Note: the PDK is modified. The flow below ran on IHP SG13G2 with a modified .lib file, in which the cells' delays, pin capacitances and power were randomly rescaled. The results are therefore not those of the original IHP SG13G2. The other PDK files (.lef, .gds, wire RC) are unchanged.

**src/rtl/lsu_pkg.sv**
```systemverilog
// Shared definitions for the load/store unit: mem_op bit indices, op classes,
// byte-strobe constants and the LSU state encoding.
package lsu_pkg;

    localparam int unsigned MEM_LB  = 0;
    localparam int unsigned MEM_LH  = 1;
    localparam int unsigned MEM_LW  = 2;
    localparam int unsigned MEM_LBU = 3;
    localparam int unsigned MEM_LHU = 4;
    localparam int unsigned MEM_SB  = 5;
    localparam int unsigned MEM_SH  = 6;
    localparam int unsigned MEM_SW  = 7;

    localparam logic [7:0] LOAD_OPS  = 8'h1F;
    localparam logic [7:0] STORE_OPS = 8'hE0;

    localparam logic [3:0] STRB_B = 4'b0001;
    localparam logic [3:0] STRB_H = 4'b0011;
    localparam logic [3:0] STRB_W = 4'b1111;

    typedef enum logic [1:0] {
        S_IDLE,
        S_BUS,
        S_RESP
    } state_t;

endpackage

```
**src/rtl/lsu_align.sv**
```systemverilog
// Combinational lane logic: op legality, alignment, store strobes/lane data
// and sign/zero extension of the loaded word.
module lsu_align
    import lsu_pkg::*;
(
    input  logic [7:0]  op,
    input  logic [1:0]  addr_lo,
    input  logic        store,
    input  logic [31:0] wdata,
    input  logic [31:0] bus_rdata,
    output logic [3:0]  wstrb,
    output logic [31:0] lane_wdata,
    output logic [31:0] ext_rdata,
    output logic        misalign,
    output logic        illegal
);
    logic        onehot;
    logic [31:0] sh_rdata;

    always_comb begin
        onehot   = (op != '0) && ((op & (op - 8'd1)) == '0);
        illegal  = !onehot || (store ? |(op & LOAD_OPS) : |(op & STORE_OPS));
        misalign = ((op[MEM_LH] | op[MEM_LHU] | op[MEM_SH]) & addr_lo[0]) |
                   ((op[MEM_LW] | op[MEM_SW]) & (|addr_lo));

        wstrb      = '0;
        lane_wdata = '0;
        if (op[MEM_SB]) begin
            wstrb      = STRB_B << addr_lo;
            lane_wdata = {4{wdata[7:0]}};
        end else if (op[MEM_SH]) begin
            wstrb      = STRB_H << {addr_lo[1], 1'b0};
            lane_wdata = {2{wdata[15:0]}};
        end else if (op[MEM_SW]) begin
            wstrb      = STRB_W;
            lane_wdata = wdata;
        end

        // Halfword ops are only used when aligned, so the byte shift also selects the half.
        sh_rdata  = bus_rdata >> {addr_lo, 3'b000};
        ext_rdata = '0;
        if (op[MEM_LB])       ext_rdata = {{24{sh_rdata[7]}}, sh_rdata[7:0]};
        else if (op[MEM_LH])  ext_rdata = {{16{sh_rdata[15]}}, sh_rdata[15:0]};
        else if (op[MEM_LW])  ext_rdata = bus_rdata;
        else if (op[MEM_LBU]) ext_rdata = {24'd0, sh_rdata[7:0]};
        else if (op[MEM_LHU]) ext_rdata = {16'd0, sh_rdata[15:0]};
    end

endmodule

```
**src/rtl/lsu.sv**
```systemverilog
// Load/store unit: one data-memory transaction per request over a req/ack bus,
// with legality/alignment checks, bus timeout and a one-cycle response.
module lsu
    import lsu_pkg::*;
#(
    parameter int unsigned TIMEOUT = 16,
    parameter int unsigned CW      = 8
) (
    input  logic        clk,
    input  logic        rst,
    input  logic        load,
    input  logic        store,
    input  logic [7:0]  mem_op,
    input  logic [31:0] addr,
    input  logic [31:0] wdata,
    output logic        stall,
    output logic        resp_valid,
    output logic [31:0] rdata,
    output logic        misalign,
    output logic        bus_err,
    output logic        bus_req,
    output logic        bus_we,
    output logic [31:0] bus_addr,
    output logic [3:0]  bus_wstrb,
    output logic [31:0] bus_wdata,
    input  logic        bus_ack,
    input  logic [31:0] bus_rdata
);
    localparam logic [CW-1:0] TMO_LAST = CW'(TIMEOUT - 1);

    state_t          state, next_state;
    logic [7:0]      op_q;
    logic [31:0]     addr_q, wdata_q, rdata_q;
    logic            store_q, err_q, misalign_q;
    logic [CW-1:0]   cnt;
    logic            idle, req, reject;
    logic [7:0]      a_op;
    logic [1:0]      a_lo;
    logic            a_store;
    logic [31:0]     a_wdata;
    logic [3:0]      wstrb;
    logic [31:0]     lane_wdata, ext_rdata;
    logic            al_misalign, al_illegal;

    assign idle = (state == S_IDLE);
    assign req  = load | store;

    // The aligner checks the live request while idle and the captured one afterwards.
    assign a_op    = idle ? mem_op     : op_q;
    assign a_lo    = idle ? addr[1:0]  : addr_q[1:0];
    assign a_store = idle ? store      : store_q;
    assign a_wdata = idle ? wdata      : wdata_q;
    assign reject  = (load & store) | al_illegal;

    lsu_align u_align (
        .op         (a_op),
        .addr_lo    (a_lo),
        .store      (a_store),
        .wdata      (a_wdata),
        .bus_rdata  (bus_rdata),
        .wstrb      (wstrb),
        .lane_wdata (lane_wdata),
        .ext_rdata  (ext_rdata),
        .misalign   (al_misalign),
        .illegal    (al_illegal)
    );

    always_ff @(posedge clk or negedge rst) begin
        if (!rst) state <= S_IDLE;
        else      state <= next_state;
    end

    always_comb begin
        next_state = state;
        case (state)
            S_IDLE:  if (req) next_state = (reject || al_misalign) ? S_RESP : S_BUS;
            S_BUS:   if (bus_ack || cnt == TMO_LAST) next_state = S_RESP;
            S_RESP:  next_state = S_IDLE;
            default: next_state = S_IDLE;
        endcase
    end

    always_ff @(posedge clk or negedge rst) begin
        if (!rst) begin
            op_q       <= '0;
            addr_q     <= '0;
            wdata_q    <= '0;
            store_q    <= 1'b0;
            err_q      <= 1'b0;
            misalign_q <= 1'b0;
            rdata_q    <= '0;
            cnt        <= '0;
        end else begin
            case (state)
                S_IDLE: if (req) begin
                    op_q       <= mem_op;
                    addr_q     <= addr;
                    wdata_q    <= wdata;
                    store_q    <= store;
                    cnt        <= '0;
                    err_q      <= reject;
                    misalign_q <= !reject && al_misalign;
                    if (reject || al_misalign) rdata_q <= '0;
                end
                S_BUS: begin
                    if (bus_ack) begin
                        rdata_q <= store_q ? '0 : ext_rdata;
                    end else if (cnt == TMO_LAST) begin
                        err_q   <= 1'b1;
                        rdata_q <= '0;
                    end else begin
                        cnt <= cnt + 1'b1;
                    end
                end
                default: ;
            endcase
        end
    end

    assign stall      = (idle & req) | (state == S_BUS);
    assign resp_valid = (state == S_RESP);
    assign misalign   = resp_valid & misalign_q;
    assign bus_err    = resp_valid & err_q;
    assign rdata      = rdata_q;
    assign bus_req    = (state == S_BUS);
    assign bus_we     = bus_req & store_q;
    assign bus_addr   = bus_req ? {addr_q[31:2], 2'b00} : '0;
    assign bus_wstrb  = bus_req ? wstrb : '0;
    assign bus_wdata  = bus_req ? lane_wdata : '0;

endmodule
```
**config.mk**
```make
export PLATFORM = ihp-sg13g2
export DESIGN_NAME = lsu
export DESIGN_NICKNAME = d
export VERILOG_FILES = /design/src/rtl/lsu_pkg.sv /design/src/rtl/lsu_align.sv /design/src/rtl/lsu.sv
export SDC_FILE = /design/constraint.sdc
export NUM_CORES = 1
export LEC_CHECK = 0
export ABC_AREA = 1
export BUFFER_PORTS_ARGS = -buffer_cell sg13g2_buf_2
export CORE_ASPECT_RATIO = 1.2
export CORE_UTILIZATION = 54
export CTS_CLUSTER_SIZE = 7
export DETAILED_ROUTE_END_ITERATION = 10
export LIB_FILES = /design/modified/sg13g2_stdcell_typ_1p20V_25C.lib
export PLACE_DENSITY = 0.82
export SLEW_MARGIN = 20
export SYNTH_ARGS = -nofsm -noshare
export SYNTH_HDL_FRONTEND = slang
export SYNTH_HIERARCHICAL = 1
export SYNTH_SLANG_ARGS = --single-unit
```
**constraint.sdc**
```tcl
create_clock -name clk -period 3.7 [get_ports clk]
set_clock_uncertainty 0.1 [all_clocks]
set_input_delay 0 -clock clk [delete_from_list [all_inputs] [get_ports clk]]
set_output_delay 0 -clock clk [all_outputs]
set_load 0.02 [all_outputs]
```
**ihp-sg13g2_excerpts/config.mk**
```make
# Some lines of ihp-sg13g2/config.mk
# The design's config.mk overrides what is set with ?=.
export DONT_USE_CELLS += \
sg13g2_lgcp_1 \
sg13g2_sighold \
sg13g2_slgcp_1 \
sg13g2_dfrbp_2
export CORE_MARGIN ?= 17.5
export PLACE_DENSITY ?= 0.65
export MIN_ROUTING_LAYER    ?= Metal2
export MAX_ROUTING_LAYER    ?= Metal5
```
**ihp-sg13g2_excerpts/tech.lef**
```lef
# Some lines of ihp-sg13g2/lef/sg13g2_tech.lef
LAYER Metal1
  TYPE ROUTING ;
  DIRECTION HORIZONTAL ;
  PITCH 0.42 ;
  WIDTH 0.16 ;
END Metal1
LAYER Metal2
  TYPE ROUTING ;
  DIRECTION VERTICAL ;
  PITCH 0.48 ;
  WIDTH 0.20 ;
END Metal2
LAYER Metal3
  TYPE ROUTING ;
  DIRECTION HORIZONTAL ;
  PITCH 0.42 ;
  WIDTH 0.20 ;
END Metal3
LAYER Metal4
  TYPE ROUTING ;
  DIRECTION VERTICAL ;
  PITCH 0.48 ;
  WIDTH 0.20 ;
END Metal4
LAYER Metal5
  TYPE ROUTING ;
  DIRECTION HORIZONTAL ;
  PITCH 0.42 ;
  WIDTH 0.20 ;
END Metal5
# Some lines of ihp-sg13g2/lef/sg13g2_stdcell.lef
SITE CoreSite
  CLASS CORE ;
  SIZE 0.48 BY 3.78 ;
END CoreSite
```
**ihp-sg13g2_excerpts/setRC.tcl**
```tcl
# Some lines of ihp-sg13g2/setRC.tcl
# Resistance in kohm and capacitance in pF, per um of wire. Final timing uses extracted values instead.
set_layer_rc -layer Metal2 -resistance 2.53519E-03 -capacitance 1.69121E-04
set_layer_rc -layer Metal3 -resistance 1.54329E-03 -capacitance 1.82832E-04
set_layer_rc -layer Metal4 -resistance 6.31424E-04 -capacitance 1.66454E-04
set_layer_rc -layer Metal5 -resistance 6.84051E-04 -capacitance 8.57431E-05
set_wire_rc -signal -resistance 2.07259E-03 -capacitance 1.73072E-04
set_wire_rc -clock -resistance 2.48603E-03 -capacitance 1.44812E-04
```
**ihp-sg13g2_excerpts/modified/cells.lib**
```liberty
/* modified .lib: these are not the original PDK's values */
/* Excerpt of the modified library that the flow read. It holds, for a selection of cell families,
   the type with the most total area after synthesis of the first run. It also covers part of the
   worst setup path after layout of the first run. Delay tables are given for some arcs of that
   path, cut to the rows and columns near its slews and loads. Of an arc's conditions, only those
   that set its delay on the path are kept. Further tables are examples, with their first few index
   points only. Other cells, attributes and tables are omitted. */
/* /design/modified/sg13g2_stdcell_typ_1p20V_25C.lib (modified) */
library (sg13g2_stdcell_typ_1p20V_25C) {
  delay_model : table_lookup;
  capacitive_load_unit (1,pf);
  leakage_power_unit : "1pW";
  time_unit : "1ns";
  voltage_unit : "1V";
  nom_voltage : 1.2;
  power_lut_template (POWER_7x7ds1) {
    variable_1 : input_transition_time;
    variable_2 : total_output_net_capacitance;
  }
  lu_table_template (TIMING_DELAY_7x7ds1) {
    variable_1 : input_net_transition;
    variable_2 : total_output_net_capacitance;
  }
  power_lut_template (passive_POWER_7x1ds1) {
    variable_1 : input_transition_time;
  }
  cell (sg13g2_a21oi_1) {
    area : 9.072;
    cell_leakage_power : 101.885;
    pin (Y) {
      direction : "output";
      function : "!((A1*A2)+B1)";
      max_capacitance : 0.3;
    }
    pin (A1) {
      direction : "input";
      capacitance : 0.00253169;
      rise_capacitance : 0.00250817;
      fall_capacitance : 0.00255521;
    }
    pin (A2) {
      direction : "input";
      capacitance : 0.00256157;
      rise_capacitance : 0.00260049;
      fall_capacitance : 0.00252265;
    }
    pin (B1) {
      direction : "input";
      capacitance : 0.00241776;
      rise_capacitance : 0.00247699;
      fall_capacitance : 0.00235854;
    }
  }
  cell (sg13g2_a21oi_2) {
    area : 14.5152;
    pin (Y) {
      direction : "output";
      function : "!((A1*A2)+B1)";
      max_capacitance : 0.6;
      timing () {
        related_pin : "B1";
        timing_sense : negative_unate;
        timing_type : combinational;
        when : "(A1 * !A2)";
        cell_fall (TIMING_DELAY_7x7ds1) {
          index_1 ("0.0186, 0.0966, 0.174");
          index_2 ("0.001, 0.0468, 0.078");
          values ( \
            "0.0308625, 0.113821, 0.167119", \
            "0.0607721, 0.184782, 0.242732", \
            "0.0766826, 0.237748, 0.305886" \
          );
        }
      }
    }
    pin (A1) {
      direction : "input";
      capacitance : 0.00488295;
      rise_capacitance : 0.00483681;
      fall_capacitance : 0.00492909;
    }
    pin (A2) {
      direction : "input";
      capacitance : 0.00510744;
      rise_capacitance : 0.00518394;
      fall_capacitance : 0.00503093;
    }
    pin (B1) {
      direction : "input";
      capacitance : 0.00473769;
      rise_capacitance : 0.00485659;
      fall_capacitance : 0.00461879;
    }
  }
  cell (sg13g2_buf_1) {
    area : 7.2576;
    pin (X) {
      direction : "output";
      function : "A";
      max_capacitance : 0.3;
      timing () {
        related_pin : "A";
        timing_sense : positive_unate;
        timing_type : combinational;
        cell_fall (TIMING_DELAY_7x7ds1) {
          index_1 ("0.0186, 0.0966, 0.174");
          index_2 ("0.001, 0.0234, 0.039");
          values ( \
            "0.0653459, 0.133785, 0.17704", \
            "0.105997, 0.176249, 0.219585", \
            "0.130722, 0.202695, 0.246167" \
          );
        }
      }
    }
    pin (A) {
      direction : "input";
      capacitance : 0.00192388;
      rise_capacitance : 0.00194882;
      fall_capacitance : 0.00189894;
    }
  }
  cell (sg13g2_buf_8) {
    area : 23.5872;
    cell_leakage_power : 845.082;
    pin (X) {
      direction : "output";
      function : "A";
      max_capacitance : 2.4;
    }
    pin (A) {
      direction : "input";
      capacitance : 0.00728091;
      rise_capacitance : 0.00740252;
      fall_capacitance : 0.00715931;
    }
  }
  cell (sg13g2_dfrbpq_1) {
    area : 48.9888;
    cell_leakage_power : 719.828;
    pin (Q) {
      direction : "output";
      function : "IQ";
      max_capacitance : 0.3;
      timing () {
        related_pin : "CLK";
        timing_sense : non_unate;
        timing_type : rising_edge;
        cell_fall (TIMING_DELAY_7x7ds1) {
          index_1 ("0.0186, 0.0966");
          index_2 ("0.001, 0.0234");
          values ( \
            "0.245313, 0.332498", \
            "0.305111, 0.392496" \
          );
        }
      }
    }
    pin (CLK) {
      direction : "input";
      capacitance : 0.00337901;
      rise_capacitance : 0.00362261;
      fall_capacitance : 0.00309481;
      internal_power () {
        rise_power (passive_POWER_7x1ds1) {
          index_1 ("0.0186, 0.0966, 0.174");
          values ( \
            "0.00839557, 0.00810198, 0.00812204" \
          );
        }
      }
    }
    pin (D) {
      direction : "input";
      capacitance : 0.00173194;
      rise_capacitance : 0.00171963;
      fall_capacitance : 0.00174426;
    }
    pin (RESET_B) {
      direction : "input";
      capacitance : 0.00620573;
      rise_capacitance : 0.00621784;
      fall_capacitance : 0.00619562;
    }
    ff (IQ,IQN) {
      clear : "RESET_B'";
      clocked_on : "CLK";
      next_state : "D";
    }
  }
  cell (sg13g2_inv_1) {
    area : 5.4432;
    cell_leakage_power : 63.0032;
    pin (Y) {
      direction : "output";
      function : "!(A)";
      max_capacitance : 0.3;
    }
    pin (A) {
      direction : "input";
      capacitance : 0.00349829;
      rise_capacitance : 0.00356142;
      fall_capacitance : 0.00343517;
    }
  }
  cell (sg13g2_inv_4) {
    area : 10.8864;
    pin (Y) {
      direction : "output";
      function : "!(A)";
      max_capacitance : 1.2;
      timing () {
        related_pin : "A";
        timing_sense : negative_unate;
        timing_type : combinational;
        cell_fall (TIMING_DELAY_7x7ds1) {
          index_1 ("0.0966, 0.174, 0.3294");
          index_2 ("0.001, 0.0936, 0.156");
          values ( \
            "0.0482903, 0.177692, 0.234905", \
            "0.0603002, 0.228957, 0.296514", \
            "0.0752807, 0.305707, 0.392715" \
          );
        }
      }
    }
    pin (A) {
      direction : "input";
      capacitance : 0.0136897;
      rise_capacitance : 0.0139352;
      fall_capacitance : 0.0134442;
    }
  }
  cell (sg13g2_mux2_1) {
    area : 18.144;
    cell_leakage_power : 197.071;
    pin (X) {
      direction : "output";
      function : "(!S*A0)+(S*A1)";
      max_capacitance : 0.3;
      timing () {
        related_pin : "A0";
        timing_sense : positive_unate;
        timing_type : combinational;
        cell_rise (TIMING_DELAY_7x7ds1) {
          index_1 ("0.0186, 0.0966, 0.174");
          index_2 ("0.001, 0.0234");
          values ( \
            "0.107312, 0.203237", \
            "0.155551, 0.251927", \
            "0.188377, 0.285966" \
          );
        }
      }
    }
    pin (A0) {
      direction : "input";
      capacitance : 0.00322544;
      rise_capacitance : 0.00327469;
      fall_capacitance : 0.00317617;
    }
    pin (A1) {
      direction : "input";
      capacitance : 0.00334615;
      rise_capacitance : 0.0033952;
      fall_capacitance : 0.00329709;
    }
    pin (S) {
      direction : "input";
      capacitance : 0.00585836;
      rise_capacitance : 0.00591204;
      fall_capacitance : 0.00580467;
    }
  }
  cell (sg13g2_nand2_1) {
    area : 7.2576;
    cell_leakage_power : 95.8698;
    pin (Y) {
      direction : "output";
      function : "!(A*B)";
      max_capacitance : 0.3;
      internal_power () {
        related_pin : "B";
        rise_power (POWER_7x7ds1) {
          index_1 ("0.0186, 0.0966");
          index_2 ("0.001, 0.0234, 0.039");
          values ( \
            "0.00136189, 0.00146489, 0.00144766", \
            "0.00125538, 0.00136985, 0.00137348" \
          );
        }
      }
    }
    pin (A) {
      direction : "input";
      capacitance : 0.00259734;
      rise_capacitance : 0.00263488;
      fall_capacitance : 0.0025598;
    }
    pin (B) {
      direction : "input";
      capacitance : 0.00268031;
      rise_capacitance : 0.00278643;
      fall_capacitance : 0.00257418;
    }
  }
  cell (sg13g2_nand3_1) {
    area : 9.072;
    pin (Y) {
      direction : "output";
      function : "!(A*B*C)";
      max_capacitance : 0.3;
      timing () {
        related_pin : "B";
        timing_sense : negative_unate;
        timing_type : combinational;
        cell_fall (TIMING_DELAY_7x7ds1) {
          index_1 ("0.0966, 0.174, 0.3294");
          index_2 ("0.001, 0.0234");
          values ( \
            "0.120537, 0.339059", \
            "0.146584, 0.387009", \
            "0.181704, 0.468961" \
          );
        }
      }
    }
    pin (A) {
      direction : "input";
      capacitance : 0.00259179;
      rise_capacitance : 0.00262417;
      fall_capacitance : 0.00255942;
    }
    pin (B) {
      direction : "input";
      capacitance : 0.00270854;
      rise_capacitance : 0.00280342;
      fall_capacitance : 0.00261366;
    }
    pin (C) {
      direction : "input";
      capacitance : 0.00268125;
      rise_capacitance : 0.00279023;
      fall_capacitance : 0.00257228;
    }
  }
  cell (sg13g2_nor2_1) {
    area : 7.2576;
    cell_leakage_power : 90.3866;
    pin (Y) {
      direction : "output";
      function : "!(A+B)";
      max_capacitance : 0.3;
    }
    pin (A) {
      direction : "input";
      capacitance : 0.00301027;
      rise_capacitance : 0.00298206;
      fall_capacitance : 0.00303849;
    }
    pin (B) {
      direction : "input";
      capacitance : 0.00288987;
      rise_capacitance : 0.00296284;
      fall_capacitance : 0.00281689;
    }
  }
  cell (sg13g2_nor2_2) {
    area : 10.8864;
    pin (Y) {
      direction : "output";
      function : "!(A+B)";
      max_capacitance : 0.3;
      timing () {
        related_pin : "A";
        timing_sense : negative_unate;
        timing_type : combinational;
        cell_rise (TIMING_DELAY_7x7ds1) {
          index_1 ("0.0186, 0.0966, 0.174");
          index_2 ("0.0234, 0.039");
          values ( \
            "0.195414, 0.27887", \
            "0.251892, 0.336814", \
            "0.295743, 0.385618" \
          );
        }
      }
    }
    pin (A) {
      direction : "input";
      capacitance : 0.00574529;
      rise_capacitance : 0.00570002;
      fall_capacitance : 0.00579055;
    }
    pin (B) {
      direction : "input";
      capacitance : 0.00554828;
      rise_capacitance : 0.00569361;
      fall_capacitance : 0.00540293;
    }
  }
  cell (sg13g2_o21ai_1) {
    area : 9.072;
    cell_leakage_power : 116.509;
    pin (Y) {
      direction : "output";
      function : "!((A1+A2)*B1)";
      max_capacitance : 0.3;
      timing () {
        related_pin : "B1";
        timing_sense : negative_unate;
        timing_type : combinational;
        when : "(!A1 * A2)";
        cell_fall (TIMING_DELAY_7x7ds1) {
          index_1 ("0.0186, 0.0966");
          index_2 ("0.001, 0.0234, 0.039");
          values ( \
            "0.0341964, 0.140472, 0.212447", \
            "0.0574769, 0.184694, 0.257752" \
          );
        }
      }
      internal_power () {
        related_pin : "B1";
        rise_power (POWER_7x7ds1) {
          index_1 ("0.0186, 0.0966, 0.174");
          index_2 ("0.001, 0.0234");
          values ( \
            "0.00172614, 0.00224959", \
            "0.00156982, 0.00200902", \
            "0.00172095, 0.00186158" \
          );
        }
      }
    }
    pin (A1) {
      direction : "input";
      capacitance : 0.00337155;
      rise_capacitance : 0.00346418;
      fall_capacitance : 0.00327892;
    }
    pin (A2) {
      direction : "input";
      capacitance : 0.0033406;
      rise_capacitance : 0.00352754;
      fall_capacitance : 0.00315366;
    }
    pin (B1) {
      direction : "input";
      capacitance : 0.00320963;
      rise_capacitance : 0.00329962;
      fall_capacitance : 0.00311964;
    }
  }
  cell (sg13g2_tielo) {
    area : 7.2576;
    cell_leakage_power : 65.9467;
    pin (L_LO) {
      direction : "output";
      function : "0";
    }
  }
}
```
(results with the modified .lib)
=== Word level (Yosys, flattened, before mapping) ===
Index checks and enable logic that the tools add are counted.

* Register bits: 117
* Input bits: 109
* Output and inout bits: 106
* Logic and storage cells: 95

* $add $sub $neg: 2
* Equal/unequal tests: 10
* Shifts and indexed selects: 3
* Muxes and demuxes: 37
* Bitwise logic cells: 15
* Reduce and logical (&&, ||, !) cells: 19

{| class="wikitable"
|+ Operators with widths
! operator !! number
|-
| 32-bit two-way mux || 15
|-
| 32-bit one-hot mux with 2 select lines || 1
|-
| 8-bit two-way mux || 4
|-
| 32-bit by 5-bit right shift with 16-bit output || 1
|-
| 16-bit two-way mux || 1
|-
| 4-bit two-way mux || 4
|-
| 8-bit one-hot mux with 2 select lines || 1
|-
| 4-bit AND reduction || 3
|-
| 8-bit by 1-bit adder with 8-bit output, second input constant || 1
|-
| 8-bit bitwise AND || 1
|-
| 8-bit by 4-bit == test with 1-bit output, second input constant || 1
|-
| 8-bit logical NOT || 1
|-
| 2-bit two-way mux || 4
|-
| 2-bit by 1-bit != test with 1-bit output, second input constant || 4
|-
| 8-bit nonzero test || 1
|-
| 8-bit by 1-bit subtractor with 8-bit output, second input constant || 1
|-
| 1-bit bitwise AND || 7
|-
| 1-bit bitwise OR || 7
|-
| 1-bit two-way mux || 5
|-
| 5-bit OR reduction || 1
|-
| 2-bit != test, second input constant || 2
|-
| 2-bit one-hot mux with 2 select lines || 1
|-
| 2-bit AND reduction || 2
|-
| 1-bit by 2-bit left shift with 4-bit output, first input constant || 1
|-
| other kinds (12) || 16
|}

=== Depth between registers and ports, before layout ===
Gate-level depths: netlist of the first run.

* Word-level depth: 13
* Gate-level depth with buffers: 18
* Mapped depth without buffers: 15

=== Hierarchy ===
The synthesis of the first run kept the hierarchy.

{| class="wikitable"
|+ Modules (own cells, without submodules)
! module !! times used !! cells each !! area each (um^2) !! sequential area each (um^2)
|-
| lsu || 1 || 713 || 10,594.2 || 5,731.7
|-
| lsu_align || 1 || 305 || 2,425.9 || 0.0
|}

=== Worst setup path before layout of the first run ===
No wires, ideal clock.

* Path kind: reg2reg
* Start: register state[0]
* End: register rdata_q[10], in the netlist rdata[10]
* Setup time: 207 ps
* Arrival: 2,866 ps
* Required time: 3,393 ps
* Path slack: 527 ps
* Cell stages (with the launch flop): 18
* Period minus slack after synthesis: 3,173 ps
* Path through: dfrbpq_1 nor2_2 inv_1 buf_1 buf_1 o21ai_1 nor2_2 nand2_1 nand2_1 o21ai_1 nand3_1 a21oi_1 nand3b_1 nand2_1 a21oi_2 buf_4 buf_8 o21ai_1

* Longest elaborated chain between the ends: 12

{| class="wikitable"
|+ RTL lines
! item !! RTL line !! source
|-
| from (decl) || lsu.sv:31 || <nowiki>state_t state, next_state;</nowiki>
|-
| from (signal assigned) || lsu.sv:70 || <nowiki>else state <= next_state;</nowiki>
|-
| 2-bit logical NOT * || lsu.sv:45 || <nowiki>assign idle = (state == S_IDLE);</nowiki>
|-
| 8-bit two-way mux * || lsu.sv:49 || <nowiki>assign a_op = idle ? mem_op : op_q;</nowiki>
|-
| net a_op[6] || lsu.sv:37 || <nowiki>logic [7:0] a_op;</nowiki>
|-
| 8-bit by 1-bit subtractor with 8-bit output || lsu_align.sv:21 || <nowiki>onehot = (op != '0) && ((op & (op - 8'd1)) == '0);</nowiki>
|-
| 8-bit bitwise AND || lsu_align.sv:21 ||
|-
| 8-bit logical NOT || lsu_align.sv:21 ||
|-
| 1-bit logical AND || lsu_align.sv:21 ||
|-
| 1-bit logical NOT || lsu_align.sv:22 || <nowiki>illegal = !onehot || (store ? |(op & LOAD_OPS) : |(op & STORE_OPS));</nowiki>
|-
| 1-bit logical OR * || lsu_align.sv:22 ||
|-
| net al_illegal || lsu.sv:43 || <nowiki>logic al_misalign, al_illegal;</nowiki>
|-
| 1-bit bitwise OR * || lsu.sv:53 || <nowiki>assign reject = (load & store) | al_illegal;</nowiki>
|-
| 1-bit logical OR * || lsu.sv:103 || <nowiki>if (reject || al_misalign) rdata_q <= '0;</nowiki>
|-
| 2-bit by 1-bit != test with 1-bit output (no line) * || n/a ||
|-
| 4-bit AND reduction (no line) * || n/a ||
|-
| to (signal assigned) || lsu.sv:107 || <nowiki>rdata_q <= store_q ? '0 : ext_rdata;</nowiki>
|-
| to (decl) || lsu.sv:33 || <nowiki>logic [31:0] addr_q, wdata_q, rdata_q;</nowiki>
|}

The timed path passes the listed nets; every way through them passes the cells marked *.
A chain may end at the register's enable or synchronous reset.

=== Worst setup path after layout of the first run ===
* Start: register state[1]
* End: register rdata_q[23], in the netlist rdata[23]

Same word-level chain as after synthesis.

=== The excerpt's cells in the synthesized netlist of the first run ===
{| class="wikitable"
|+ Instances and area
! library cell !! number !! area (um^2)
|-
| dfrbpq_1 || 117 || 5,731.7
|-
| nand2_1 || 293 || 2,126.5
|-
| o21ai_1 || 190 || 1,723.7
|-
| inv_1 || 213 || 1,159.4
|-
| mux2_1 || 30 || 544.3
|-
| nand3_1 || 44 || 399.2
|-
| buf_8 || 10 || 235.9
|-
| buf_1 || 31 || 225.0
|-
| nor2_1 || 23 || 166.9
|-
| a21oi_1 || 11 || 99.8
|-
| nor2_2 || 7 || 76.2
|-
| a21oi_2 || 3 || 43.5
|-
| inv_4 || 2 || 21.8
|-
| tielo || 1 || 7.3
|-
| types not in the excerpt (12) || 43 || 459.0
|-
| total || 1,018 || 13,020.1
|}

=== Worst setup path after layout of the first run, arc by arc ===
With extracted wires. A load is pins plus wire; the timer also models wire resistance, so a delay can differ from the table's value at that load.

* Path kind: reg2reg
* Clock arrival at the launching flip-flop: 0.4397 ns

{| class="wikitable"
|+ Arcs
! library cell !! arc !! edge in and out !! input wire delay (ns) !! slew at the input (ns) !! load (pF) !! cell delay (ns) !! arrival at the output (ns)
|-
| dfrbpq_1 || CLK to Q || rise to fall || 0.0000 || 0.0292 || 0.0169 || 0.3152 || 0.7549
|-
| nor2_2 || A to Y || fall to rise || 0.0002 || 0.0950 || 0.0250 || 0.2591 || 1.0142
|-
| inv_4 || A to Y || rise to fall || 0.0002 || 0.2243 || 0.0360 || 0.1357 || 1.1501
|-
| buf_2 || A to X || fall to fall || 0.0012 || 0.1021 || 0.0281 || 0.1689 || 1.3202
|-
| nand2_1 || A to Y || fall to rise || 0.0001 || 0.0698 || 0.0049 || 0.0761 || 1.3964
|-
| o21ai_1 || B1 to Y || rise to fall || 0.0000 || 0.0592 || 0.0100 || 0.0932 || 1.4896
|-
| nor2_1 || B to Y || fall to rise || 0.0001 || 0.0888 || 0.0118 || 0.2305 || 1.7203
|-
| nand3_1 || C to Y || rise to fall || 0.0001 || 0.2261 || 0.0144 || 0.3065 || 2.0269
|-
| o21ai_1 || A2 to Y || fall to rise || 0.0002 || 0.2457 || 0.0035 || 0.1615 || 2.1886
|-
| nand3_1 || B to Y || rise to fall || 0.0000 || 0.1177 || 0.0029 || 0.1468 || 2.3355
|-
| a21oi_1 || B1 to Y || fall to rise || 0.0000 || 0.0961 || 0.0108 || 0.2048 || 2.5403
|-
| nand3b_1 || C to Y || rise to fall || 0.0000 || 0.1838 || 0.0089 || 0.2390 || 2.7794
|-
| nand2_1 || A to Y || fall to rise || 0.0002 || 0.1625 || 0.0063 || 0.1180 || 2.8976
|-
| a21oi_2 || B1 to Y || rise to fall || 0.0001 || 0.0913 || 0.0224 || 0.1153 || 3.0129
|-
| buf_1 || A to X || fall to fall || 0.0002 || 0.1368 || 0.0158 || 0.1658 || 3.1789
|-
| buf_1 || A to X || fall to fall || 0.0001 || 0.0738 || 0.0228 || 0.1619 || 3.3409
|-
| o21ai_1 || A2 to Y || fall to rise || 0.0002 || 0.0971 || 0.0080 || 0.1561 || 3.4973
|}

* Arrival: 3.4974 ns
* Required time: 3.7976 ns
* Path slack: 0.3002 ns

(results with the modified .lib)
==> results.yml, run 1 <==
route:
  wl_metal2_microns: 18600
  routed_wl_microns: 35300
  postRouteAntennaNets: 0
  metal3RoutedLength_microns: 14100
  vias_per_cell: 5.72
  drtPass1Iterations: 4
  first_iter_violations: 643
  vias: 8245
  wl_metal4_microns: 2610
  wl_per_cell_microns: 24.5
  drc: 0
setup_path:
  slowest_stage: "dfrbpq_1"
  critPathLaunchType: "register"
  crit_fanout: 8
  critPathKind: "register to register"
  path_common_cell: "o21ai_1"
  crit_arrival_ns: 3.50
  required_ns: 3.80
  cp_top_family: "simple AND/OR/NAND/NOR gates"
  cp_num_buf_inv: 4
  max_stage_delay_ns: 0.32
  cp_cell_sequence: "nor2_2 -> inv_4 -> buf_2 -> nand2_1 -> o21ai_1 -> nor2_1 -> nand3_1 -> o21ai_1 -> nand3_1 -> a21oi_1 -> nand3b_1 -> nand2_1 -> a21oi_2 -> buf_1 -> buf_1 -> o21ai_1"
  end_kind: "register"
synthesis:
  synth_warnings: 4
  yosys.area_share.simple: 0.236
  yosys-top-cells-area: "dfrbpq_1, nand2_1, o21ai_1, inv_1, mux2_1"
  synth_top_cell_by_area: "dfrbpq_1"
  ys_seq_elements: 117
  synth_cell_type_count: 26
  syn_inst: 1018
  syn_avg_cell_area_sq_um: 12.8
  synthMuxAreaShare: 0.0418
  synth_xor_area_frac: 0
  yosys_most_used_dff: "dfrbpq_1"
  synth_compound_area_frac: 0.144
  syn_area_sq_um: 13000
  ys_seq_area_frac: 0.440
  synth_comb_area_leader: "simple AND/OR/NAND/NOR gates"
  yosys.area.top_type_share: 0.440
final_layout:
  layout-drive-gt1-share: 0.207
  fillers: 965
  num_antenna_cells: 0
  area_growth_pct: 40.9
  fin_nets: 1542
floorplan:
  rows: 44
  initial_utilization: 0.555
  die_y_microns: 205
  coreArea_sq_um: 23500
  io_pins: 215
  die_area_sq_um: 36300
  taps: 0
  die_width_microns: 177
clock_tree:
  cts_tree: "done"
  clock-sinks: 117
  cts_buffers: 49
  clk_latency_ns: 0.44
  cts_root_buf: "buf_8"
  clk_pin_slew_worst_paths_ns: 0.03
  cts_buffer_depth: 3
  h-tree-depth: 5
power:
  total_power_mw: 3.87
  peakVddDrop_mv: 6.51
  p_per_area_nw_per_um2: 211
  p_leak_nw: 574
sta:
  period_needed_ns: 3.40
  drv_fanout: 1
  hold_slack_ns: 0.0187
  timing.slew.headroom: 0.724
  period_share: 0.919
  post-route-worst-setup-slack_ns: 0.300
  worst_pin_slew_ns: 0.693
  setup_viol: 0
  max_freq_mhz: 294
  slew_violations: 0
  tns_ns: 0
  hold_viol: 0
hold_path:
  min_path_type: "primary input to register"
global_route:
  grt_max_degree: 17
  grt_overflow_total: 0
  grtUsageTotal: 0.128
  grt_pass1_wl_microns: 53500
  grt_pass1_vias: 7800
  antenna_found_initial: 0
flow_run:
  cap_viol_max_count: 0
placement:
  port_buffers: 212
  hpwl_microns: 24300
  routabilityCongestion: 0.578
  dp_slack_ns: 0.174
run_status:
  violations: "fanout limit"
  run_status: "finished, violations left"
## synth_stat cells, types with 4 or more instances
cell type    n
mux2_1      30
buf_1       31
nor2_2       7
nand3_1     44
nor2b_1      4
inv_2        5
dfrbpq_1   117
a21oi_1     11
nor2_1      23
o21ai_1    190
nand2_1    293
inv_1      213
nand2_2     14
buf_2        7
buf_8       10
## layout make-up
class | count | area, sq um | area share
Inverter | 221 | 1240 | 0.0676
Clock buffer | 49 | 1500 | 0.0820
Clock inverter | 11 | 59.9 | 0.00326
Multi-Input combinational cell | 629 | 5500 | 0.300
Tie cell | 2 | 14.5 | 0.000791
Timing Repair Buffer | 413 | 4300 | 0.234
Sequential cell | 117 | 5730 | 0.312
## logic make-up after synthesis
| kind of cell | count (synthesis) |
|---|---|
| and+or+nand+nor | 394 |
| buffers and inverters | 271 |
| AOI/OAI and AO/OA | 205 |
| DFF | 117 |
| muxes | 30 |
| other | 1 |
## cells in the final DEF (no fill, tap or decap), types with 30 or more instances in the layout
master / netlist / layout
dlygate4sd3_1: 0 / 101
buf_2: 7 / 213
nand3_1: 44 / 44
nand2_1: 293 / 293
inv_1: 213 / 223
o21ai_1: 190 / 190
buf_8: 10 / 33
buf_1: 31 / 99
dfrbpq_1: 117 / 117
mux2_1: 30 / 30
## layer usage
metal	vias up	GRT usage	part of all wire
Metal2	3777	0.348	0.53
Metal3	407	0.177	0.40
Metal4	4	0.00729	0.074
Metal1	4057	-	-
Metal5	-	0	0.00040
## power breakdown
group,switching (mW),internal [mW],total [mW]
Clock,0.511,0.790,1.30
Sequential,0.0882,1.53,1.62
Combinational,0.642,0.300,0.943
Total,1.24,2.63,3.87
## state kept, by name, summed over array words and instances (netlist names)
register	cells
err_q	1
cnt	8
addr_q	32
state	2
rdata	32
misalign_q	1
wdata_q	32
op_q	8
store_q	1
## through the flow
step,cell area (sq um),cells,utilization
2_1_floorplan,13000,1019,-
3_3_place_gp,15100,1274,0.642
3_5_place_dp,15100,1274,0.642
4_1_cts,18300,1435,0.779
5_1_grt,18300,1442,0.782
6_report,18300,1442,0.782
## worst paths after layout
path | from | to | slack, ns | cells past startpoint
setup reg to reg | state[1] | rdata[23] | 0.30 | 16
min in group asynchronous | rst | wdata_q[22] | 0.26 | 2
hold / removal | bus_rdata[24] | rdata[24] | 0.02 | 5
hold reg to reg | wdata_q[12] | wdata_q[12] | 0.36 | 2
setup / recovery | state[1] | rdata[23] | 0.30 | 16
max in group asynchronous | rst | addr_q[5] | 2.06 | 6
## worst min-delay path, cell delays in order
cell	delay [ns]
buf_2	0.09
nand2_1	0.07
nand3_1	0.15
nand2_1	0.12
o21ai_1	0.06
## timing repair
| action | 4_1_cts | 5_1_grt |
|---|---|---|
| endpoints found under the setup margin | 0 | 39 |
| hold endpoints to repair | 102 | 0 |
| resized for setup | 0 | 3 |
| setup buffers | 0 | 7 |
| hold buffers | 101 | 0 |
Note: power is estimated with default switching activity, not from simulation.
==> run 2: changes to the inputs <==
--- a/config.mk
+++ b/config.mk
@@ -8,11 +8,11 @@
 export ABC_AREA = 1
 export BUFFER_PORTS_ARGS = -buffer_cell sg13g2_buf_2
 export CORE_ASPECT_RATIO = 1.2
-export CORE_UTILIZATION = 54
+export CORE_UTILIZATION = 49
 export CTS_CLUSTER_SIZE = 7
 export DETAILED_ROUTE_END_ITERATION = 10
 export LIB_FILES = /design/modified/sg13g2_stdcell_typ_1p20V_25C.lib
-export PLACE_DENSITY = 0.82
+export PLACE_DENSITY = 0.78
 export SLEW_MARGIN = 20
 export SYNTH_ARGS = -nofsm -noshare
 export SYNTH_HDL_FRONTEND = slang
==> constraint.sdc (replaced) <==
create_clock -name clk -period 2.9 [get_ports clk]
set_clock_uncertainty 0.1 [all_clocks]
set_input_delay 0 -clock clk [delete_from_list [all_inputs] [get_ports clk]]
set_output_delay 0 -clock clk [all_outputs]
set_load 0.02 [all_outputs]
(results with the modified .lib)
==> run 2 against run 1 <==
Compared with the run above: the run ends with fanout limit, setup timing unresolved; sequential power grew 28%; combinational power grew 34%; first-iteration DRC count grew 7.0%; global-route usage decreased by 1.2 points; non-clock buffer count increased by 30.
==> results.yml, run 2 (same netlist as run 1, synthesis figures left out) <==
run_status:
  run_status: "finished, violations left"
  violations: "fanout limit, setup timing"
sta:
  hold_slack_ns: 0.0263
  period_share: 1.00
  worst_pin_slew_ns: 0.544
  setup_viol: 1
  hold_viol: 0
  max_freq_mhz: 344
  period_needed_ns: 2.90
  drv_fanout: 1
  post-route-worst-setup-slack_ns: -0.00302
  slew_violations: 0
  grt_setup_unrepaired: "yes"
  tns_ns: -0.00302
  timing.slew.headroom: 0.783
final_layout:
  fin_area_sq_um: 18800
  layout-drive-gt1-share: 0.232
  area_growth_pct: 44.4
  fin_nets: 1572
  layout_common_cells: "nand2_1, buf_2, inv_1"
  fillers: 1128
  num_antenna_cells: 0
  final_common_cell: "nand2_1"
placement:
  place_area_sq_um: 15200
  dp_slack_ns: -0.0861
  hpwl_microns: 24600
  port_buffers: 212
  routabilityCongestion: 0.576
global_route:
  grt_util_metal2: 0.317
  grt_max_degree: 17
  grt_use_metal4: 0.00457
  antenna_found_initial: 0
  grt_pass1_wl_microns: 52500
  grtUsagemetal3: 0.163
  grt-busiest-layer: "Metal2"
  grt_pass1_vias: 7727
  grtUsageTotal: 0.117
  grt_overflow_total: 0
clock_tree:
  cts_root_buf: "buf_8"
  clk_latency_ns: 0.44
  clock-sinks: 117
  h-tree-depth: 5
  cts_tree: "done"
  cts_buffer_depth: 3
  cts_buffers: 49
  clk_pin_slew_worst_paths_ns: 0.03
route:
  first_iter_violations: 688
  postRouteAntennaNets: 0
  vias_per_cell: 5.61
  drtPass1Iterations: 5
  wl_per_cell_microns: 24.0
  routed_wl_microns: 35300
  vias: 8265
  drc: 0
floorplan:
  initial_utilization: 0.505
  rows: 46
  die_y_microns: 214
  coreArea_sq_um: 25800
  die_width_microns: 184
  io_pins: 215
  die_area_sq_um: 39300
  taps: 0
setup_path:
  critPathLaunchType: "register"
  slowest_stage: "dfrbpq_2"
  end_kind: "register"
  crit_fanout: 7
  cp_cell_sequence: "nor2_2 -> inv_2 -> buf_2 -> nand2_1 -> o21ai_1 -> nor2_2 -> buf_1 -> nand2_1 -> a21oi_1 -> nand3_1 -> a21oi_2 -> nand3b_1 -> nand2_2 -> a21oi_2 -> buf_8 -> o21ai_1"
  critPathKind: "register to register"
  required_ns: 3.00
  max_stage_delay_ns: 0.30
  crit_arrival_ns: 3.01
power:
  p_per_area_nw_per_um2: 266
  p_leak_nw: 713
  peakVddDrop_mv: 12.5
hold_path:
  min_path_type: "primary input to asynchronous set/reset pin"
flow_run:
  cap_viol_max_count: 0
==> run 2: changes by cell type in the layout (fill, tap and decap cells not counted), moves of 2 or more <==
cell and change:
inv_2 +4, buf_8 +7, buf_4 +4, nand2_2 +16
inv_1 -3, dfrbpq_2 +2, buf_1 +12, buf_2 +8
nand2_1 -16, dfrbpq_1 -2
==> run 2: report_power, final <==
group / switching [mW] / internal (mW)
sequential: 0.111 / 1.96
combinational: 0.840 / 0.422
clock: 0.658 / 1.01
==> run 2: layout make-up <==
class                           instances  area, sq um  area share
Clock inverter                         11         59.9     0.00318
Clock buffer                           50         1510      0.0804
Tie cell                                2         14.5    0.000772
Multi-Input combinational cell        629         5560       0.296
Timing Repair Buffer                  443         4680       0.249
Sequential cell                       117         5740       0.305
Inverter                              221         1240      0.0661
==> run 2: per-stage QoR <==
stage	std cells	power [mW]	utilization
6_report	1473	5.00	0.729
5_1_grt	1473	5.26	0.729
4_1_cts	1455	4.91	0.717
3_5_place_dp	1291	3.18	0.590
3_3_place_gp	1291	3.15	0.590
2_1_floorplan	1019	2.86	-
==> run 2: what timing repair did <==
| action | CTS | global route |
|---|---|---|
| pin swaps | 2 | 18 |
| gates cloned | 0 | 0 |
| resized for setup | 11 | 40 |
| endpoints found under the hold margin | 103 | 0 |
| hold buffers | 101 | 0 |
| setup buffers | 2 | 18 |
| setup endpoints to repair | 34 | 67 |
==> run 2: final timing paths <==
kind | startpoint | endpoint | slack [ns] | cells after the start
max in group asynchronous | rst | wdata_q[8] | 1.82 | 4
worst min register to register | wdata_q[6] | wdata_q[6] | 0.36 | 2
min in group clk | bus_rdata[9] | rdata[1] | 0.05 | 7
worst max register to register | state[0] | rdata[25] | -0.003 | 16
worst min-delay path | rst | addr_q[26] | 0.03 | 2
worst max-delay path | state[0] | rdata[25] | -0.003 | 16
==> run 2: per-layer routing <==
layer,wire length (microns),vias to the layer above
Metal5,8,-
Metal3,13900,359
Metal4,2460,4
Metal1,-,4115
Metal2,19000,3787
==> run 2: worst max-delay path, delay by kind of cell, from the launching register on <==
family,cells,cell delay [ns]
AND/OR/NAND/NOR,7,0.97
AO/OA/AOI/OAI,5,0.70
buffers and inverters,4,0.58
flip-flops,1,0.30
==> run 3: changes to the inputs <==
--- a/config.mk
+++ b/config.mk
@@ -8,11 +8,11 @@
 export ABC_AREA = 1
 export BUFFER_PORTS_ARGS = -buffer_cell sg13g2_buf_2
 export CORE_ASPECT_RATIO = 1.2
-export CORE_UTILIZATION = 49
+export CORE_UTILIZATION = 59
 export CTS_CLUSTER_SIZE = 7
 export DETAILED_ROUTE_END_ITERATION = 10
 export LIB_FILES = /design/modified/sg13g2_stdcell_typ_1p20V_25C.lib
-export PLACE_DENSITY = 0.78
+export PLACE_DENSITY = 0.89
 export SLEW_MARGIN = 20
 export SYNTH_ARGS = -nofsm -noshare
 export SYNTH_HDL_FRONTEND = slang
==> constraint.sdc (replaced) <==
create_clock -name clk -period 3.68 [get_ports clk]
set_clock_uncertainty 0.1 [all_clocks]
set_input_delay 0 -clock clk [delete_from_list [all_inputs] [get_ports clk]]
set_output_delay 0 -clock clk [all_outputs]
set_load 0.005 [all_outputs]
(results with the modified .lib)
==> run 3 against run 2 <==
Compared with the run above: the run ends with fanout limit unresolved; non-clock buffer count is 33 lower; flip-flop and latch count did not move; die area down 14%; global-route usage rose by 3.7 points; fmax is 14% lower; register-to-register slack improved by 0.32 ns; routed wire length grew 11%; via count up 7.0%; clock-buffer cell count decreased by 1; first-iteration DRC count grew 25%; largest power group unchanged.
==> results.yml, run 3 (same netlist as run 1, synthesis figures left out) <==
run_status:
  run_status: "finished, violations left"
  violations: "fanout limit"
floorplan:
  taps: 0
  rows: 42
  io_pins: 215
  coreArea_sq_um: 21400
  die_area_sq_um: 33700
  die_y_microns: 198
  die_width_microns: 171
  initial_utilization: 0.608
final_layout:
  fin_nets: 1539
  layout-drive-gt1-share: 0.208
  final_common_cell: "nand2_1"
  num_antenna_cells: 0
  area_growth_pct: 40.5
  fillers: 721
  layout_common_cells: "nand2_1, inv_1, buf_2"
  fin_area_sq_um: 18300
setup_path:
  cp_cell_sequence: "nor2_2 -> inv_2 -> buf_1 -> nand2_1 -> o21ai_1 -> nor2_1 -> nand3_1 -> o21ai_1 -> nand3_1 -> a21oi_2 -> nand3b_1 -> nand2_1 -> a21oi_2 -> buf_2 -> o21ai_1"
  critPathLaunch: "state[1]"
  end_kind: "register"
  required_ns: 3.77
  path_common_cell: "o21ai_1"
  endpoint: "rdata[14]"
  slowest_stage: "dfrbpq_1"
  critPathKind: "register to register"
  r2r-start: "state[1]"
  r2r_setup_slack_ns: 0.32
  max_stage_delay_ns: 0.32
  r2r_end: "rdata[14]"
  crit_fanout: 8
  rr_worst_depth: 15
  crit_arrival_ns: 3.45
  critPathLaunchType: "register"
global_route:
  grtUsagemetal3: 0.197
  grt_max_degree: 17
  antenna_found_initial: 1
  grt_use_metal4: 0.0202
  grt_util_metal2: 0.423
  grt_pass1_vias: 8087
  grt_pass1_wl_microns: 58500
  grtUsageTotal: 0.154
  grt_overflow_total: 0
  grt-busiest-layer: "Metal2"
clock_tree:
  cts_tree: "done"
  cts_root_buf: "buf_8"
  cts_buffers: 49
  clock-sinks: 117
  cts_buffer_depth: 3
  clk_latency_ns: 0.45
  clk_pin_slew_worst_paths_ns: 0.04
  h-tree-depth: 5
route:
  postRouteAntennaNets: 0
  routed_wl_microns: 39300
  first_iter_violations: 862
  vias_per_cell: 6.15
  wl_per_cell_microns: 27.3
  drtPass1Iterations: 7
  vias: 8847
  drc: 0
power:
  total_power_mw: 3.96
  peakVddDrop_mv: 2.78
  p_leak_nw: 452
  p_per_area_nw_per_um2: 216
placement:
  port_buffers: 212
  place_area_sq_um: 15100
  hpwl_microns: 24300
  routabilityCongestion: 0.579
hold_path:
  min_from: "bus_rdata[24]"
  min_path_type: "primary input to register"
sta:
  grt_setup_unrepaired: "no"
  hold_viol: 0
  tns_ns: 0
  worst_pin_slew_ns: 0.717
  period_share: 0.914
  timing.slew.headroom: 0.714
  period_needed_ns: 3.36
  hold_slack_ns: 0.0257
  max_freq_mhz: 297
  drv_fanout: 1
  setup_viol: 0
  slew_violations: 0
flow_run:
  cap_viol_max_count: 0
-- run 3: changes by cell type in the layout (fill, tap and decap cells not counted), sizes merged --
cell	before	now
dlygate4sd3	101	98
buf	392	361
-- run 3: worst max-delay path, delay by kind of cell, from the launching register on --
family,cells,cell delay (ns)
flops,1,0.32
simple gates,7,1.32
buf+inv,3,0.56
compound gates,5,0.79
-- run 3: per-stage QoR --
stage          instances  worst slack, ns   util
2_1_floorplan       1019            0.510      -
3_3_place_gp        1272            0.305  0.703
3_5_place_dp        1272            0.238  0.703
4_1_cts             1430            0.148  0.851
5_1_grt             1439           0.0404  0.855
6_report            1439            0.317  0.855
-- run 3: area by class of cell --
type                       count  area [sq um]  area share
clock inverter                11          59.9     0.00327
clock buffer                  49          1500      0.0822
tie                            2          14.5    0.000793
timing repair buffer         410          4250       0.232
multi-input combinational    629          5500       0.300
sequential                   117          5730       0.313
inverter                     221          1240      0.0676
-- run 3: how the worst min path moves through the flow --
stage	to	slack [ns]	cells after the start
floorplan	addr_q[0]	0.05	0
global placement	wdata_q[17]	0.17	3
detailed placement	wdata_q[19]	0.18	3
CTS	rdata[30]	0.005	5
global route	rdata[24]	0.02	5
finish	rdata[24]	0.03	5
-- run 3: metal layers --
| metal | share of wire | wire, microns | vias to the layer above |
|---|---|---|---|
| Metal5 | 0.0041 | 162 | - |
| Metal4 | 0.11 | 4510 | 19 |
| Metal3 | 0.37 | 14700 | 687 |
| Metal2 | 0.51 | 19900 | 4086 |
| Metal1 | - | - | 4055 |
-- run 3: power by group --
| group | total [mW] | switching (mW) | internal, mW |
|---|---|---|---|
| clock network | 1.35 | 0.551 | 0.795 |
| registers | 1.64 | 0.0994 | 1.54 |
| logic | 0.972 | 0.671 | 0.302 |
-- run 3: what timing repair did --
item                       4_1_cts  5_1_grt
setup buffers                    0        9
setup endpoints to repair        0       34
gates resized for setup          0        3
hold buffers                    98        0
hold endpoints to repair       100        0
